[config.mk]
export PLATFORM = ihp-sg13g2
export DESIGN_NAME = fifo_access_arbiter
export DESIGN_NICKNAME = d
export VERILOG_FILES = /design/src/rtl/fifo_access_arbiter.sv
export SDC_FILE = /design/constraint.sdc
export NUM_CORES = 1
export LEC_CHECK = 0
export BUFFER_PORTS_ARGS = -buffer_cell sg13g2_buf_4
export CAP_MARGIN = 20
export CORE_AREA = 20 20 172 175
export CTS_CLUSTER_DIAMETER = 50
export DETAILED_ROUTE_END_ITERATION = 10
export DIE_AREA = 0 0 192 195
export GPL_TIMING_DRIVEN = 0
export PLACE_DENSITY = 0.73
export SLEW_MARGIN = 25
export SYNTH_ARGS = -nofsm -noshare
export SYNTH_HDL_FRONTEND = slang
export SYNTH_SLANG_ARGS = --single-unit
[constraint.sdc]
create_clock -name clk -period 5.8 [get_ports clk]
set_input_delay 0.58 -clock clk [delete_from_list [all_inputs] [get_ports clk]]
set_output_delay 0.58 -clock clk [all_outputs]
set_load 0.02 [all_outputs]
[src/rtl/fifo_access_arbiter.sv]
// rtl/fifo_access_arbiter.sv - round-robin arbiter sharing one operand FIFO between two requesters
module fifo_access_arbiter #(
  parameter int DATA_WIDTH = 32,
  parameter int TIMEOUT    = 4
) (
  input  logic                  clk,
  input  logic                  reset,
  input  logic                  m0_req,
  input  logic                  m0_wr,
  input  logic [DATA_WIDTH-1:0] m0_din,
  output logic                  m0_grant,
  output logic                  m0_done,
  output logic                  m0_err,
  output logic [DATA_WIDTH-1:0] m0_dout,
  input  logic                  m1_req,
  input  logic                  m1_wr,
  input  logic [DATA_WIDTH-1:0] m1_din,
  output logic                  m1_grant,
  output logic                  m1_done,
  output logic                  m1_err,
  output logic [DATA_WIDTH-1:0] m1_dout,
  output logic                  f_wr_en,
  output logic                  f_rd_en,
  output logic [DATA_WIDTH-1:0] f_din,
  input  logic [DATA_WIDTH-1:0] f_dout,
  input  logic                  f_wr_ack,
  input  logic                  f_wr_err,
  input  logic                  f_rd_ack,
  input  logic                  f_rd_err,
  input  logic                  f_full,
  input  logic                  f_empty
);

  typedef enum logic [1:0] {IDLE, ISSUE, WAIT, RESP} state_t;

  // Last WAIT cycle index at which a silent FIFO forces an error response.
  localparam logic [3:0] TO_LAST = 4'(TIMEOUT - 1);

  state_t                  state_q;
  logic                    winner_q;
  logic                    last_q;
  logic                    op_wr_q;
  logic [DATA_WIDTH-1:0]   data_q;
  logic [3:0]              cnt_q;
  logic                    m0_grant_q, m1_grant_q;
  logic                    m0_done_q, m1_done_q;
  logic                    m0_err_q, m1_err_q;
  logic [DATA_WIDTH-1:0]   m0_dout_q, m1_dout_q;
  logic                    f_wr_en_q, f_rd_en_q;
  logic [DATA_WIDTH-1:0]   f_din_q;

  logic                    winner_d;
  logic                    hit_ack;
  logic                    hit_err;
  logic                    timed_out;

  // The FIFO reports its own overflow/underflow, so the level flags carry no decision here.
  logic                    unused_flags;
  assign unused_flags = f_full ^ f_empty;

  // Round-robin pick: on a conflict the requester not served last wins.
  always_comb begin
    winner_d = 1'b0;
    if (m0_req && m1_req) begin
      winner_d = ~last_q;
    end else if (m1_req) begin
      winner_d = 1'b1;
    end
  end

  // Status decode for the operation in flight; flags of the other operation are ignored.
  always_comb begin
    hit_ack   = op_wr_q ? f_wr_ack : f_rd_ack;
    hit_err   = op_wr_q ? f_wr_err : f_rd_err;
    timed_out = (cnt_q == TO_LAST);
  end

  // Transaction sequencer with all outputs registered.
  always_ff @(posedge clk or posedge reset) begin
    if (reset) begin
      state_q    <= IDLE;
      winner_q   <= 1'b0;
      last_q     <= 1'b1;
      op_wr_q    <= 1'b0;
      data_q     <= '0;
      cnt_q      <= '0;
      m0_grant_q <= 1'b0;
      m1_grant_q <= 1'b0;
      m0_done_q  <= 1'b0;
      m1_done_q  <= 1'b0;
      m0_err_q   <= 1'b0;
      m1_err_q   <= 1'b0;
      m0_dout_q  <= '0;
      m1_dout_q  <= '0;
      f_wr_en_q  <= 1'b0;
      f_rd_en_q  <= 1'b0;
      f_din_q    <= '0;
    end else begin
      f_wr_en_q <= 1'b0;
      f_rd_en_q <= 1'b0;
      m0_done_q <= 1'b0;
      m1_done_q <= 1'b0;
      m0_err_q  <= 1'b0;
      m1_err_q  <= 1'b0;
      case (state_q)
        IDLE: begin
          if (m0_req || m1_req) begin
            winner_q   <= winner_d;
            op_wr_q    <= winner_d ? m1_wr : m0_wr;
            data_q     <= winner_d ? m1_din : m0_din;
            m0_grant_q <= ~winner_d;
            m1_grant_q <= winner_d;
            state_q    <= ISSUE;
          end
        end
        ISSUE: begin
          if (op_wr_q) begin
            f_wr_en_q <= 1'b1;
            f_din_q   <= data_q;
          end else begin
            f_rd_en_q <= 1'b1;
          end
          cnt_q   <= '0;
          state_q <= WAIT;
        end
        WAIT: begin
          if (hit_ack || hit_err || timed_out) begin
            if (winner_q) begin
              m1_done_q <= 1'b1;
              m1_err_q  <= ~hit_ack;
              if (hit_ack && !op_wr_q) m1_dout_q <= f_dout;
            end else begin
              m0_done_q <= 1'b1;
              m0_err_q  <= ~hit_ack;
              if (hit_ack && !op_wr_q) m0_dout_q <= f_dout;
            end
            state_q <= RESP;
          end else begin
            cnt_q <= cnt_q + 4'd1;
          end
        end
        RESP: begin
          m0_grant_q <= 1'b0;
          m1_grant_q <= 1'b0;
          last_q     <= winner_q;
          state_q    <= IDLE;
        end
        default: state_q <= IDLE;
      endcase
    end
  end

  assign m0_grant = m0_grant_q;
  assign m1_grant = m1_grant_q;
  assign m0_done  = m0_done_q;
  assign m1_done  = m1_done_q;
  assign m0_err   = m0_err_q;
  assign m1_err   = m1_err_q;
  assign m0_dout  = m0_dout_q;
  assign m1_dout  = m1_dout_q;
  assign f_wr_en  = f_wr_en_q;
  assign f_rd_en  = f_rd_en_q;
  assign f_din    = f_din_q;

endmodule

==> results of run 1 <==
## tightest hold or removal path, cell delays in order (launching register included)
cell,delay (ns)
dfrbpq_1,0.17
nand2_1,0.03
nand2_1,0.04
## synth_stat cells (all sizes together)
library cell,n
mux2,96
nand3b,1
nand2b,4
buf,28
nor3,4
o21ai,6
and2,3
nand3,5
and3,3
inv,4
a22oi,34
nor2b,6
nand4,1
a21o,4
a21oi,4
a221oi,1
dfrbpq,145
nand2,76
or4,1
nor2,9
## layer usage
layer,global-route usage [%],share of wire [%],vias to the layer above
Metal4,0,0.85,0
Metal1,-,-,2275
Metal5,0,0,-
Metal3,13.18,41,36
Metal2,23.75,58,2059
## registers in the layout, summed over array words and instances, names as in the netlist, 2 cells and up
name     flops
f_din       32
m1_dout     32
cnt_q        4
m0_dout     32
state_q      2
data_q      32
## logic make-up after synthesis
kind of cell | after synthesis
AO/OA/AOI/OAI | 49
multiplexers | 96
buffers and inverters | 32
AND/OR/NAND/NOR | 113
flip-flops | 145
## metrics by stage
stage,hold WS [ns],util [%],std cells
floorplan,0.2602,-,435
global placement,0.2702,60.89,644
detailed placement,0.2731,62.41,692
CTS,0.2800,69.33,756
global route,0.2933,69.33,756
finish,0.2787,69.33,756
## final cells by class
| cell class | instances | area, um2 |
|---|---|---|
| buffer | 28 | 624.2 |
| clock buffer | 49 | 1504 |
| clock inverter | 15 | 81.65 |
| fill | 969 | 7034 |
| inverter | 4 | 21.77 |
| multi-input combinational | 258 | 3182 |
| sequential | 145 | 7103 |
| timing repair buffer | 257 | 3382 |
## placed cells by master (no fill, tap or decap)
master and instances:
buf_4 216, dfrbpq_1 145, mux2_1 96, nand2_1 76
buf_1 49, buf_8 46, a22oi_1 34, buf_16 20
inv_1 19, nor2_1 9, o21ai_1 6, nand3_1 5
nand2b_1 4, a21oi_1 4, a21o_1 4, nor2b_1 4
buf_2 3, and3_1 3, and2_1 3, nor2b_2 2
nor3_2 2, nor3_1 2, nand3b_1 1, a221oi_1 1
nand4_1 1, or4_1 1
## power groups by stage
| stage | Clock, W | Combinational [W] | Sequential, W |
|---|---|---|---|
| 5_1_grt | 0.00124 | 0.00135 | 0.00219 |
| 4_1_cts | 0.00119 | 0.00128 | 0.00216 |
| 2_1_floorplan | 0 | 0.000489 | 0.00231 |
| 6_report | 0.00118 | 0.00126 | 0.00216 |
| 3_5_place_dp | 0 | 0.00127 | 0.00217 |
| 3_3_place_gp | 0 | 0.00122 | 0.00216 |
## final timing paths
kind | from | end | cells past startpoint
max | reset | f_din[6] | 7
min | data_q[17] | data_q[17] | 2
max reg2reg | op_wr_q | m0_dout[22] | 8
min reg2reg | data_q[17] | data_q[17] | 2
max in group clk | op_wr_q | m0_dout[22] | 8
min in group asynchronous | reset | f_din[15] | 4
==> flow_summary.ini, run 1 <==
[clocking]
htreeDepth = 5
cts_tree = done
root_buffer = buf_8
ctsHoldBuffers = 0
cts.path.max_buffers = 3
cts_buffers = 49
clock_latency_ns = 0.36
clkSlewWorstSetupHoldPaths_ns = 0.02
cts_setup_buffers = 0
ctsResizeCount = 0
cts_num_sinks = 145

[yosys]
synth_nets = 543
yosys.cell_types.count = 26
ys_ff_latch = 145
yosysWarnings = 1
netlist_area_mm2 = 0.01093
synth_compound_area_share_pct = 4.802
syn-instance-count = 435
synthMuxAreaShare_pct = 15.94
synth-simple-area-share_pct = 8.366
synth_comb_area_leader = multiplexers
yosysTopAreaCell = dfrbpq_1
synth_top_area_share_pct = 64.99
synth-xor-area-share_pct = 0
ys_seq_area_share_pct = 64.99
syn_area_per_cell_um2 = 25.13
ys_top_cells_by_area = dfrbpq_1, mux2_1, nand2_1, a22oi_1, buf_8

[floorplan]
tap_cells = 0
dieArea_mm2 = 0.03744
start_util_pct = 47.67
core_area_mm2 = 0.02293
ios = 212
rows = 40
die_h_um = 195
fp.dieW_um = 192

[critical_path]
cp.arrival_ns = 1.65
worstPathRequired_ns = 5.98
path_class = input pin to async pin
regToRegSetupSlack_ns = 4.35
worst_setup_path_end_kind = async pin
crit_path_top_delay_cell = buf_1
path_buf_inv = 7
cpLargestDelayFamily = buffers and inverters
cp_common_cell = buf_1
start_kind = input pin
worst_path_largest_cell_delay_ns = 0.26
cp_max_fo = 8
path_cells = buf_4, inv_1, buf_1, buf_1, buf_1, buf_1, buf_1

[timing]
clock_skew_ns = 0.008736
relSlewSlack_pct = 89.15
period_minus_slack_ns = 1.477
drv_fanout = 1
worst_slack_ns = 4.323
fmax_ghz = 0.6771
final.setup.tns_ns = 0
rsz0062_at_grt = no
setup_viol_count_final = 0
min_period_over_period_pct = 25.46
slew_violations = 0
tightest_slew_ns = 0.2721
finalHoldViolCount = 0

[routing]
antenna_left = 0
drc = 0
finalWirelength_um = 25350
first_iter_violations = 181
viasPerCell = 5.780
wl_metal3_um = 10310
vias = 4370
dr_wl_metal4_um = 215
wl_per_cell_um = 33.53
drt_pass1_iterations = 4
metal2Wirelength_um = 14820

[hold_path]
worstHoldPathType = flip-flop to flip-flop

[final_layout]
design_area_mm2 = 0.01590
drive_above_1_share_pct = 38.23
final_net_count = 851
n_antenna_cell = 0
areaGrowthSynthToFinish_pct = 45.44

[grt]
overflow = 0
grt_max_degree = 17
grt_pass1_wl_um = 37270
grt.total_usage_pct = 8.956
antenna_found_initial = 0
grt_pass1_vias = 4818

[power]
power_frac_seq_pct = 46.9
power.density_mw_per_mm2 = 289.4
power_w = 0.004601
switchingPower_w = 0.001093
worst_ir_drop_vdd_uv = 5590
leakagePower_nw = 609.7
swShare_pct = 23.75
intPower_w = 0.003507
clkPwrFrac_pct = 25.7
comb_power_share_pct = 27.4

[place]
placed_area_mm2 = 0.01431
gp_congestion = 0.5315
portBuffers = 209
hpwl_um = 20120
dpl_worst_slack_ns = 3.949

[outcome]
violations = fanout limit
status = complete, but fails checks

[flow_run]
maxCapViolations = 0
(Power assumes the default switching activity.)
==> run 2, diff against run 1 <==
Settings changed: CORE_AREA 20 20 172 175 to 20 20 176 179, DIE_AREA 0 0 192 195 to 0 0 196 199, PLACE_DENSITY 0.73 to 0.72.
Clock period 5.8 ns to 1.2 ns, I/O delays scaled along.
==> run 2 against run 1 <==
Against the previous run:
- cell count grew 13%
- clock power rose to 4.9 times the previous value
- routed wire length increased by 17%
- design area rose by 11%
- combinational power grew to 5.2 times the previous value
- first-iteration DRC count is 76% higher
- utilization grew 3.9 points
- sequential power rose to 4.9 times the previous value
- via count grew 14%
- hold slack lost 0.25 ns
- critical path depth up 1
- the flow still finishes with violations (fanout limit)
==> flow_summary.ini, run 2 (synthesis gave the netlist of run 1 again) <==
[outcome]
status = complete, but fails checks
violations = fanout limit

[critical_path]
crit_path_top_delay_cell = dfrbpq_2
worst_path_largest_cell_delay_ns = 0.19
path_buf_inv = 5
cpLargestDelayFamily = buffers and inverters
path_cells = buf_16, buf_4, nor2b_2, nand3_1, buf_8, buf_16, buf_4, mux2_1
r2r-start = op_wr_q
path_class = flip-flop to flip-flop
r2r_cells = 8
worstPathRequired_ns = 1.44
cp.arrival_ns = 1.40
worst_setup_path_end_kind = flip-flop
r2r_end = m1_dout[21]
cp_max_fo = 8
regToRegSetupSlack_ns = 0.05
start_kind = flip-flop

[place]
post-place-cells = 690
gp_congestion = 0.5605
hpwl_um = 20140
portBuffers = 209

[routing]
drc = 0
vias = 5002
viasPerCell = 5.857
antenna_left = 0
wl_per_cell_um = 34.58
drt_pass1_iterations = 4
first_iter_violations = 318
finalWirelength_um = 29530

[floorplan]
ios = 212
fp.dieW_um = 196
dieArea_mm2 = 0.03900
die_h_um = 199
core_area_mm2 = 0.02410
rows = 41
start_util_pct = 45.36
tap_cells = 0

[grt]
grt_max_degree = 17
grt_pass1_vias = 5366
antenna_found_initial = 0
overflow = 0
grt.total_usage_pct = 10.23
grt_pass1_wl_um = 43840

[timing]
drv_fanout = 1
slew_violations = 0
min_period_over_period_pct = 95.88
period_minus_slack_ns = 1.151
tightest_slew_ns = 0.2787
relSlewSlack_pct = 88.89
setup_viol_count_final = 0
finalHoldViolCount = 0
rsz0062_at_grt = no
final.setup.tns_ns = 0
clock_skew_ns = 0.01613
fmax_ghz = 0.8691

[clocking]
clock_latency_ns = 0.38
htreeDepth = 5
root_buffer = buf_8
cts_num_sinks = 145
cts_tree = done
cts.path.max_buffers = 3
clkSlewWorstSetupHoldPaths_ns = 0.02
cts_buffers = 49

[final_layout]
drive_above_1_share_pct = 36.53
areaGrowthSynthToFinish_pct = 61.34
mostFrequentLayoutCells = buf_4, dfrbpq_1, dlygate4sd3_1, mux2_1, nand2_1
final_net_count = 949
utilization_pct = 73.18
n_antenna_cell = 0
instances_no_fill = 854
final_common_cell = buf_4
n_fill_cell = 883

[hold_path]
whs_endpoint = m1_err
min_from = f_wr_ack
worstHoldPathType = input pin to flip-flop
hold_path_depth = 4

[flow_run]
maxCapViolations = 0

[power]
worst_ir_drop_vdd_uv = 12140
leakagePower_nw = 626.4
power.density_mw_per_mm2 = 1289
## run 2: power breakdown
group	switching, W	internal, W
Clock	0.00174	0.00399
Sequential	0.000857	0.00963
Combinational	0.00290	0.00361
## run 2: per-layer routing
| metal | wire (um) | share of wire (%) | GRT usage [%] |
|---|---|---|---|
| Metal2 | 17750 | 60 | 29.34 |
| Metal4 | 1038 | 3.5 | 0.7712 |
| Metal5 | 13 | 0.044 | 0 |
| Metal3 | 10730 | 36 | 13.00 |
## run 2: worst max-delay path by stage
stage | start | endpoint | cells after the start
floorplan | reset | cnt_q[0] | 1
global placement | reset | f_din[18] | 2
detailed placement | op_wr_q | m0_dout[6] | 8
CTS | op_wr_q | f_din[22] | 7
global route | op_wr_q | m1_dout[3] | 8
finish | op_wr_q | m1_dout[21] | 8
## run 2: through the flow
| stage | hold WS, ns | worst slack (ns) | cell area (um2) | total power [W] |
|---|---|---|---|---|
| floorplan | 0.2475 | 0.2403 | 10940 | 0.01350 |
| global placement | 0.2703 | -0.1010 | 13970 | 0.01628 |
| detailed placement | 0.2759 | -0.2537 | 14300 | 0.01659 |
| CTS | 0.004706 | 0.01137 | 17580 | 0.02263 |
| global route | 0.002591 | 0.002373 | 17640 | 0.02359 |
| finish | 0.02398 | 0.04944 | 17640 | 0.02273 |
## run 2: layout make-up
| type | instances | area (um2) | share of cell area, % |
|---|---|---|---|
| plain buffers | 28 | 638.7 | 3.621 |
| clock buffers | 49 | 1504 | 8.528 |
| clock inverters | 15 | 81.65 | 0.4629 |
| inverters | 4 | 27.22 | 0.1543 |
| multi-input cells | 258 | 3186 | 18.06 |
| flip-flops and latches | 145 | 7105 | 40.28 |
| repair buffers | 355 | 5095 | 28.89 |
## run 2: repair_timing
item,in CTS,in global routing
gates resized for setup,21,15
hold buffers,98,0
endpoints found under the setup margin,75,54
setup buffers,0,1
endpoints found under the hold margin,97,0
## run 2: worst register-to-register path: cells and delay by family (launching register included)
kind | cells | stage delay (ns)
buffers and inverters | 5 | 0.48
flip-flops | 1 | 0.19
multiplexers | 1 | 0.15
AND/OR/NAND/NOR | 2 | 0.20
==> run 3, diff against run 2 <==
Settings changed: CORE_AREA 20 20 176 179 to 20 20 184 171, DIE_AREA 0 0 196 199 to 0 0 204 191, MAX_ROUTING_LAYER from default to Metal4, PLACE_DENSITY 0.72 to 0.73.
==> run 3 against run 2 <==
Against the previous run:
- the run still ends with fanout limit unresolved
- die area decreased by 0.10%
- setup slack better by 0.0092 ns
- utilization is 0.22 points lower
- register-to-register slack about the same
- first-iteration DRC count decreased by 14%
- sequential share of layout area is 0.065 points higher
- clock skew decreased by 0.0046 ns
- sequential power about the same
- count of clock-buffer cells in the layout unchanged
==> flow_summary.ini, run 3 (synthesis gave the netlist of run 1 again) <==
[final_layout]
areaGrowthSynthToFinish_pct = 61.05
n_antenna_cell = 0
drive_above_1_share_pct = 36.46
mostFrequentLayoutCells = buf_4, dfrbpq_1, mux2_1, dlygate4sd3_1, nand2_1
utilization_pct = 72.96
final_common_cell = buf_4
final_net_count = 948

[critical_path]
r2r_cells = 8
cp_max_fo = 8
path_cells = buf_16, buf_4, nor2b_2, nand3_1, buf_8, buf_16, buf_4, mux2_1
cpLargestDelayFamily = buffers and inverters
r2r-start = op_wr_q
worst_setup_path_end_kind = flip-flop
crit_end = m1_dout[25]
worstPathRequired_ns = 1.45
cp.arrival_ns = 1.40
worst_path_largest_cell_delay_ns = 0.20
cp.depth = 8
start_kind = flip-flop
path_buf_inv = 5
r2r_end = m1_dout[25]
cp-startpoint = op_wr_q
crit_path_top_delay_cell = dfrbpq_1
path_class = flip-flop to flip-flop
regToRegSetupSlack_ns = 0.06

[routing]
viasPerCell = 5.825
finalWirelength_um = 29280
vias = 4969
first_iter_violations = 273
wl_per_cell_um = 34.32
drc = 0
antenna_left = 0
drt_pass1_iterations = 4

[power]
worst_ir_drop_vdd_uv = 21360
intPower_w = 0.01722
comb_power_share_pct = 28.4
leakagePower_nw = 625.9
power_w = 0.02266
clkPwrFrac_pct = 25.3
switchingPower_w = 0.005444
power_frac_seq_pct = 46.2
swShare_pct = 24.02
power.density_mw_per_mm2 = 1287

[floorplan]
dieArea_mm2 = 0.03896
core_area_mm2 = 0.02413
fp.dieW_um = 204
tap_cells = 0
rows = 39
ios = 212
start_util_pct = 45.30
die_h_um = 191

[timing]
fmax_ghz = 0.8762
period_minus_slack_ns = 1.141
clock_skew_ns = 0.01153
relSlewSlack_pct = 89.62
finalHoldViolCount = 0
hold_ws_ns = 0.004798
final.setup.tns_ns = 0
setup_viol_count_final = 0
min_period_over_period_pct = 95.11
drv_fanout = 1
rsz0062_at_grt = no
slew_violations = 0
tightest_slew_ns = 0.2602

[clocking]
cts_tree = done
clkSlewWorstSetupHoldPaths_ns = 0.03
htreeDepth = 5
clock_latency_ns = 0.38
cts_num_sinks = 145
root_buffer = buf_8
cts.path.max_buffers = 3
cts_buffers = 49

[outcome]
status = complete, but fails checks
violations = fanout limit

[grt]
grt.total_usage_pct = 13.79
antenna_found_initial = 0
grt_pass1_wl_um = 42690
grt_pass1_vias = 5357
metal2_usage_pct = 27.49
overflow = 0
top_usage_layer = Metal2
grt_util_metal3_pct = 13.49
grt_max_degree = 17
metal4_usage_pct = 0.4805

[place]
portBuffers = 209
hpwl_um = 20600
gp_congestion = 0.6949

[hold_path]
worstHoldPathType = input pin to flip-flop

[flow_run]
maxCapViolations = 0
-- run 3: changes by cell type in the layout (fill, tap and decap cells not counted) --
cell,delta
buf_1,+1
buf_2,+1
buf_4,-1
dfrbpq_1,+1
dfrbpq_2,-1
dlygate4sd3_1,-2
-- run 3: area by class of cell --
type / count / area [um2]
clock inverters: 15 / 81.65
multi-input cells: 258 / 3186
inverters: 4 / 27.22
repair buffers: 354 / 5064
clock buffers: 49 / 1504
plain buffers: 28 / 638.7
flip-flops and latches: 145 / 7103
fillers: 919 / 6525
-- run 3: routing by layer --
layer	share of wire, %	wire length, um
Metal2	59	17310
Metal3	38	11030
Metal4	3.2	939
Metal5	0	0
-- run 3: worst min path at each step --
stage,start,endpoint,slack (ns),depth (start not counted)
6_report,f_wr_ack,m1_err,0.005,4
5_1_grt,f_wr_ack,m1_err,0.002,4
4_1_cts,f_wr_ack,m1_err,0.002,4
3_5_place_dp,data_q[24],data_q[24],0.27,2
3_3_place_gp,data_q[12],data_q[12],0.27,2
2_1_floorplan,m1_wr,op_wr_q,0.25,2
-- run 3: what timing repair did --
item | 4_1_cts | 5_1_grt
gates cloned | 0 | 0
resized for setup | 22 | 12
hold endpoints to repair | 96 | 0
setup endpoints to repair | 87 | 54
pin swaps | 1 | 1
hold buffers | 96 | 0
setup buffers | 0 | 2
-- run 3: power by group through the flow --
stage	clock (W)	sequential [W]	combinational [W]
CTS	0.00576	0.0105	0.00641
detailed placement	0	0.0105	0.00612
floorplan	0	0.0111	0.00237
finish	0.00574	0.0105	0.00645
global route	0.00602	0.0107	0.00686
global placement	0	0.0104	0.00589
-- run 3: worst min-delay path, cell delays in order --
cell and delay (ns):
buf_4 0.07, a21oi_1 0.08, nand2_1 0.05, nor2_1 0.03
-- run 3: per-stage QoR --
stage,std cells,area (um2),setup WS [ns]
after floorplan,435,10940,0.2403
after global placement,644,13970,-0.09141
after detailed placement,691,14310,-0.2278
after CTS,851,17540,0.00005140
after global routing,853,17610,0.001466
final,853,17610,0.05867
